===== config.mk =====
export PLATFORM = asap7
export DESIGN_NAME = fifo_write_arbiter
export DESIGN_NICKNAME = d
export VERILOG_FILES = /design/src/rtl/fifo_arb_pkg.sv /design/src/rtl/fifo_write_arbiter_rr_pick.sv /design/src/rtl/fifo_write_arbiter.sv
export SDC_FILE = /design/constraint.sdc
export NUM_CORES = 1
export LEC_CHECK = 0
export ABC_AREA = 1
export BUFFER_PORTS_ARGS = -buffer_cell BUFx2_ASAP7_75t_R
export CAP_MARGIN = 10
export CORE_MARGIN = 1
export CORE_UTILIZATION = 45
export CORNER = WC
export CTS_BUF_LIST = BUFx8_ASAP7_75t_R
export DETAILED_ROUTE_END_ITERATION = 10
export PLACE_DENSITY = 0.7
export SLEW_MARGIN = 20
export SYNTH_ARGS = -nofsm -noshare
export SYNTH_HDL_FRONTEND = slang
export SYNTH_SLANG_ARGS = --single-unit
export TNS_END_PERCENT = 20

===== constraint.sdc =====
# times in ps, capacitances in fF
create_clock -name clk -period 695 [get_ports clk]
set_input_delay 69.5 -clock clk [delete_from_list [all_inputs] [get_ports clk]]
set_output_delay 69.5 -clock clk [all_outputs]
set_load 2 [all_outputs]

===== src/rtl/fifo_arb_pkg.sv =====
// Shared constants for the FIFO write arbiter: FSM state encoding,
// default parameter values and a small width helper.
package fifo_arb_pkg;

   // FSM state encoding (kept as plain constants for legacy compatibility)
   localparam logic [1:0] ST_IDLE  = 2'd0;
   localparam logic [1:0] ST_WRITE = 2'd1;
   localparam logic [1:0] ST_FULL  = 2'd2;

   // Default parameter values
   localparam int unsigned DEF_NUM_OF_WORDS = 32;
   localparam int unsigned DEF_WORD_LENGTH  = 8;
   localparam int unsigned DEF_NUM_REQ      = 4;

   // Width of each per-requester grant statistics counter
   localparam int unsigned STATS_W = 16;

   // Width of a requester index; never zero, even for a single requester
   function automatic int unsigned ptr_width(input int unsigned n);
      return (n > 1) ? $clog2(n) : 1;
   endfunction

endpackage


===== src/rtl/fifo_write_arbiter_rr_pick.sv =====
// Round-robin winner selection: searches the request vector starting at
// the pointer position and returns the first requester found, both as a
// one-hot vector and as an index.
module rr_pick
   import fifo_arb_pkg::*;
#(
   parameter int unsigned num_req = DEF_NUM_REQ,
   parameter int unsigned ptr_w   = ptr_width(DEF_NUM_REQ)
) (
   input  logic [num_req-1:0] req,
   input  logic [ptr_w-1:0]   ptr,
   output logic [num_req-1:0] winner,
   output logic [ptr_w-1:0]   winner_idx,
   output logic               valid
);

   logic [ptr_w-1:0] idx;

   // Rotating priority search: first asserted request at or after ptr
   always_comb begin
      winner     = '0;
      winner_idx = '0;
      valid      = 1'b0;
      idx        = '0;
      for (int unsigned k = 0; k < num_req; k++) begin
         idx = ptr_w'((32'(ptr) + k) % num_req);
         if (!valid && req[idx]) begin
            valid       = 1'b1;
            winner[idx] = 1'b1;
            winner_idx  = idx;
         end
      end
   end

endmodule


===== src/rtl/fifo_write_arbiter.sv =====
// FIFO write arbiter: merges several write requesters onto one FIFO write
// port using round-robin arbitration, tracks a shadow occupancy count so
// no write is issued into a full FIFO, and flags overflow if the FIFO
// itself reports full while a write is in flight.
// Optional feature macro: FIFO_ARB_STATS_EN adds per-requester saturating
// grant counters on output grant_count.
module fifo_write_arbiter
   import fifo_arb_pkg::*;
#(
   parameter int unsigned num_of_words = DEF_NUM_OF_WORDS,
   parameter int unsigned word_length  = DEF_WORD_LENGTH,
   parameter int unsigned num_req      = DEF_NUM_REQ
) (
   input  logic                            clk,
   input  logic                            reset,
   input  logic [num_req-1:0]              req,
   input  logic [num_req*word_length-1:0]  req_data,
   input  logic                            read_from_stack,
   input  logic                            stack_full,
   output logic [num_req-1:0]              gnt,
   output logic                            write_to_stack,
   output logic [word_length-1:0]          data_in,
   output logic                            overflow_err
`ifdef FIFO_ARB_STATS_EN
   ,
   output logic [num_req*STATS_W-1:0]      grant_count
`endif
);

   localparam int unsigned   CW         = $clog2(num_of_words) + 1;
   localparam int unsigned   PW         = ptr_width(num_req);
   localparam logic [CW-1:0] FULL_LEVEL = CW'(num_of_words);
   localparam logic [PW-1:0] LAST_REQ   = PW'(num_req - 1);

   logic [CW-1:0]      count;
   logic [1:0]         state;
   logic [1:0]         state_next;
   logic [PW-1:0]      ptr;
   logic [num_req-1:0] pick;
   logic [PW-1:0]      pick_idx;
   logic               pick_valid;
   logic               room;
   logic               issue;
   logic               drain;

   rr_pick #(
      .num_req (num_req),
      .ptr_w   (PW)
   ) u_pick (
      .req        (req),
      .ptr        (ptr),
      .winner     (pick),
      .winner_idx (pick_idx),
      .valid      (pick_valid)
   );

   // Write decision uses the registered count only, so a read in the same
   // cycle frees a slot for the following decision, never the current one.
   always_comb begin
      room  = (count < FULL_LEVEL);
      issue = pick_valid & room;
      drain = read_from_stack & (count != '0);
   end

   // Next FSM state: WRITE exactly when a write is issued at this edge
   always_comb begin
      state_next = ST_IDLE;
      if (pick_valid) begin
         state_next = room ? ST_WRITE : ST_FULL;
      end else if (state == ST_FULL && !room) begin
         state_next = ST_FULL;
      end
   end

   // FSM state register
   always_ff @(posedge clk or negedge reset) begin
      if (!reset) begin
         state <= ST_IDLE;
      end else begin
         state <= state_next;
      end
   end

   // Shadow occupancy: +1 per issued write, -1 per read while non-empty
   always_ff @(posedge clk or negedge reset) begin
      if (!reset) begin
         count <= '0;
      end else if (issue && !drain) begin
         count <= count + 1'b1;
      end else if (!issue && drain) begin
         count <= count - 1'b1;
      end
   end

   // Round-robin pointer moves to the requester after the last winner
   always_ff @(posedge clk or negedge reset) begin
      if (!reset) begin
         ptr <= '0;
      end else if (issue) begin
         ptr <= (pick_idx == LAST_REQ) ? '0 : pick_idx + 1'b1;
      end
   end

   // Registered write strobe and grant, valid for the cycle after the decision
   always_ff @(posedge clk or negedge reset) begin
      if (!reset) begin
         write_to_stack <= 1'b0;
         gnt            <= '0;
      end else begin
         write_to_stack <= issue;
         gnt            <= issue ? pick : '0;
      end
   end

   // Registered write data; holds its last value between writes
   always_ff @(posedge clk or negedge reset) begin
      if (!reset) begin
         data_in <= '0;
      end else if (issue) begin
         data_in <= req_data[pick_idx*word_length +: word_length];
      end
   end

   // Sticky overflow: the FIFO claimed full while our write was on the port
   always_ff @(posedge clk or negedge reset) begin
      if (!reset) begin
         overflow_err <= 1'b0;
      end else if (stack_full && write_to_stack) begin
         overflow_err <= 1'b1;
      end
   end

`ifdef FIFO_ARB_STATS_EN
   for (genvar i = 0; i < num_req; i++) begin : g_stats
      logic [STATS_W-1:0] cnt;

      // Saturating per-requester grant counter
      always_ff @(posedge clk or negedge reset) begin
         if (!reset) begin
            cnt <= '0;
         end else if (issue && pick[i] && cnt != '1) begin
            cnt <= cnt + 1'b1;
         end
      end

      assign grant_count[i*STATS_W +: STATS_W] = cnt;
   end
`endif

endmodule

### Word level (Yosys, flattened, before mapping)

Cells that the tools add are included.

* bits in registers: 22
* input bits: 40

* shift-type cells: 1
* bitwise gates (word level): 5
* order comparisons: 9
* add/subtract/negate cells: 6
* mux-type cells: 32
* equality and inequality tests: 1
* reduce and logical (&&, ||, !) cells: 17

Operators with widths (number)
* $shiftx 32x6->8: 1
* $mux 4: 5
* $lt 2x3->1 const B: 4
* $mux 1: 12
* $mux 6: 2
* $or 4x4->4: 3
* $logic_and 1x1->1: 10
* $mux 2: 5
* $bmux 1 s2: 4
* $demux 1 s2: 4
* $ge 2x1->1 const B: 4
* $add 6x1->6 const B: 1
* $lt 6x6->1 const B: 1
* $reduce_bool 6->1: 1
* $sub 6x1->6 const B: 1
* $logic_not 1->1: 5
* $add 2x1->2 const B: 2
* $add 2x2->2 const B: 2
* $and 1x1->1: 2
* $eq 2x2->1 const B: 1
* $reduce_bool 2->1: 1

### Longest topological paths before layout

* depth after elaboration: 17
* gate-level depth with buffers: 14

### By module

Synthesis repeated with hierarchy kept, for this count alone.

* cells, all modules: 247
* area total of the unflattened synthesis: 30.647 um2

By module, submodules not included
* fifo_write_arbiter: cells an instance 171, times used 1, area an instance 21.870 um2
* rr_pick: cells an instance 76, times used 1, area an instance 8.777 um2

### Worst setup path after synthesis

Ideal clock, no wire load.

* kind: reg2reg
* start: register ptr[0]
* end: register ptr[1]
* slack: 145.7 ps
* arrival: 513.2 ps
* buffers on the path: 3
* required time: 658.9 ps
* stages on the path, launching flop included: 14
* clock period less this slack: 549.3 ps
* setup time: 36.1 ps
* cells stage by stage: DFFASRHQNx1 -> BUFx12f -> XNOR2x1 -> OAI21x1 -> INVx1 -> OAI21x1 -> NOR2x1 -> OR3x1 -> BUFx6f -> NAND2x2 -> AND3x1 -> BUFx6f -> NOR2x2 -> NAND2x2

* longest elaborated chain between the ends: 14
* elaborated cells between the ends (all ways): 29
* classes of those cells: add/sub: 4; eq/ne: 1; mux: 17; bitwise: 1; reduce/logical: 6

Ends and longest elaborated chain
* from (decl): line fifo_write_arbiter.sv:38 `logic [PW-1:0] ptr;`
* from (signal assigned): line fifo_write_arbiter.sv:100 `ptr <= (pick_idx == LAST_REQ) ? '0 : pick_idx + 1'b1;`
* parallel branches: the longest is 14 deep, another holds $add 2x1->2

Parallel ways; which one is timed is not known. The select of a mux whose other input is x is not followed.
A chain may end at the register's enable or synchronous reset.

### Worst setup path after layout

* start: register ptr[0]
* end: register count[1]

* longest elaborated chain between the ends: 16
* elaborated cells between the ends (all ways): 27
* classes of those cells: add/sub: 3; mux: 13; bitwise: 1; reduce/logical: 10

Ends and longest elaborated chain
* parallel branches: the longest is 11 deep, another holds $add 2x1->2
* $mux 1 *: line fifo_write_arbiter_rr_pick.sv:27 `if (!valid && req[idx]) begin`
* $and 1x1->1 *: line fifo_write_arbiter.sv:61 `issue = pick_valid & room;`
* $logic_not 1->1: line fifo_write_arbiter.sv:90 `end else if (!issue && drain) begin`
* $logic_and 1x1->1: line fifo_write_arbiter.sv:90
* $reduce_bool 2->1 (no line)
* to (signal assigned): line fifo_write_arbiter.sv:89 `count <= count + 1'b1;`
* to (signal assigned): line fifo_write_arbiter.sv:91 `count <= count - 1'b1;`
* to (decl): line fifo_write_arbiter.sv:35 `logic [CW-1:0] count;`

Every way passes the cells marked *. The select of a mux whose other input is x is not followed.

==> results_dict.tcl <==
set metrics [dict create \
    outcome "completed" \
    grt_setup_unrepaired "no" \
    numPortBuffers 53 \
    cts_buffers 3 \
    tightest_slew_ps 157 \
    end_kind "flip-flop" \
    antenna_left 0 \
    dr_wl_m4_um 45 \
    synth-compound-area-share 0.241 \
    rr_startpoint "ptr[0]" \
    ys_ff_latch 22 \
    fmax_mhz 1560 \
    finalSetupViolations 0 \
    wl_per_cell_um 1.44 \
    m2Wirelength_um 209 \
    reg2reg_slack_ps 55 \
    synth_comb_area_leader "simple AND/OR/NAND/NOR gates" \
    num_io_pins 54 \
    arrival_ps 674 \
    grt_pass1_vias 2098 \
    synth_top_area_cell "DFFASRHQNx1" \
    grtUsageTotal 0.0671 \
    place.gp.congestion 0.534 \
    grt_max_degree 23 \
    critPathLaunchType "flip-flop" \
    fin_crit_ps 640 \
    clock-root-buffer "BUFx8" \
    clk_pin_slew_ps 28 \
    viasPerCell 5.77 \
    clock_skew_ps 3.13 \
    n_fill_cell 381 \
    dieWidth_um 10.0 \
    critPathCapture "count[1]" \
    synth_xor_xnor_area_share 0.0393 \
    diodes 0 \
    maxCapViolations 0 \
    ctsResizeCount 0 \
    yosys-top-cells-area "DFFASRHQNx1, AOI21x1, OAI21x1" \
    syn_area_um2 29.0 \
    synth_fa_ha_area_frac 0 \
    syn_to_final_growth_pct 20.3 \
    wl_m3_um 246 \
    clk_latency_ps 65 \
    drt_iter0_drc 28 \
    hold_viol 0 \
    reg2reg_depth 11 \
    criticalPathCategory "flip-flop to flip-flop" \
    syn_area_per_cell_um2 0.122 \
    grt_remaining_overflow 0 \
    synth.distinct_cells 30 \
    routed_wl_um 527 \
    layout_common_cells "BUFx2, INVx1, AOI21x1" \
    top_layer "M5" \
    firstDrtPassIters 2 \
    synthCells 237 \
    startpoint "ptr[0]" \
    dieArea_um2 100 \
    cts_tree "done" \
    synth-simple-area-share 0.309 \
    hold_path_class "input pin to asynchronous set/reset pin" \
    final_common_cell "BUFx2" \
    reg2reg_to "count[1]" \
    period_share 0.921 \
    worstPathRequired_ps 729 \
    nNetsFinal 350 \
    die_h_um 10.0 \
    grt_pass1_wl_um 885 \
    cts_sinks 22 \
    initial_core_util 0.463 \
    yosys_warnings 1 \
    drive_above_1_share 0.333 \
    rows 29 \
    cts_hold_buf 0 \
    slew_violations 0 \
    coreArea_um2 62.6 \
    cts_setup_buffers 0 \
    h-tree-depth 1 \
    cts_buffer_depth 2 \
    path_max_fanout 8 \
    drc 0 \
    post-dp-hpwl_um 427 \
    finalSetupTns_ps 0 \
    synth_top_cell_area_share 0.288 \
    ys_seq_area_frac 0.288 \
    vias 2116 \
    relSlewSlack 0.510 \
]
## synth_stat cells (all sizes together)
library cell  instances
NAND3                 3
INV                  40
OAI21                22
NAND2                23
XNOR2                 3
TIEHI                 1
AND2                 15
AND4                  2
AND3                 11
OR4                   1
OR2                  10
AO22                  1
NOR2                 26
BUF                  12
XOR2                  4
AO32                  2
OR3                   3
AO21                  4
DFFASRHQN            22
OA21                  2
AOI21                30
## layout make-up
cell class,count,area (µm²),area share
Tie cell,22,0.962,0.0276
Clock buffer,3,0.525,0.0151
Clock inverter,1,0.0729,0.00209
Timing Repair Buffer,59,4.42,0.127
Sequential cell,22,8.34,0.239
Multi-Input combinational cell,162,17.1,0.490
Inverter,40,1.76,0.0506
Tap cell,58,1.69,0.0485
## state kept, by name (all words and copies together), names as in the netlist
name	cells
data_in	8
count	6
gnt	4
ptr	2
overflow_err	1
write_to_stack	1
## cells by family after synthesis
logic type,count (synthesis)
other,1
xor gates and xnor gates,7
and+or+nand+nor,94
buffers and inverters,52
DFF,22
AOI/OAI and AO/OA,61
## worst max-delay path: stages, from the launching register on
cell and delay (ps):
DFFASRHQNx1 123, BUFx2 67, NOR2x1 34, NOR2x1 35
NAND2x1 25, AND2x2 40, AOI21x1 72, NAND2x2 57
XOR2x2 66, NOR2x1 21, OR3x1 53, OAI21x1 13
## stage by stage
stage                     hold WS, ps  setup WS, ps   util  std cells  area (µm²)
after floorplan                  41.3           146      -        258        29.9
after detailed placement         98.8          50.8  0.547        363        34.2
final                            24.8          55.0  0.557        367        34.8
after global routing             31.5          29.5  0.557        367        34.8
after global placement           98.4          58.6  0.547        363        34.2
after CTS                        28.7          51.7  0.557        367        34.8
## routing by layer
| layer | track usage | up-vias |
|---|---|---|
| M7 | 0 | - |
| M6 | 0 | 0 |
| M5 | 0.0238 | 0 |
| M4 | 0.0253 | 33 |
| M3 | 0.131 | 100 |
| M2 | 0.147 | 1116 |
| M1 | - | 867 |
## worst min-delay path by stage
stage,to,slack (ps),cells past startpoint
after global routing,data_in[6],32,1
final,data_in[6],25,1
after floorplan,count[0],41,0
after detailed placement,overflow_err,99,2
after global placement,overflow_err,98,2
after CTS,data_in[6],29,1
Power is not shown: default switching activity piles up to over one toggle a cycle in this logic, so the estimate is an artifact.
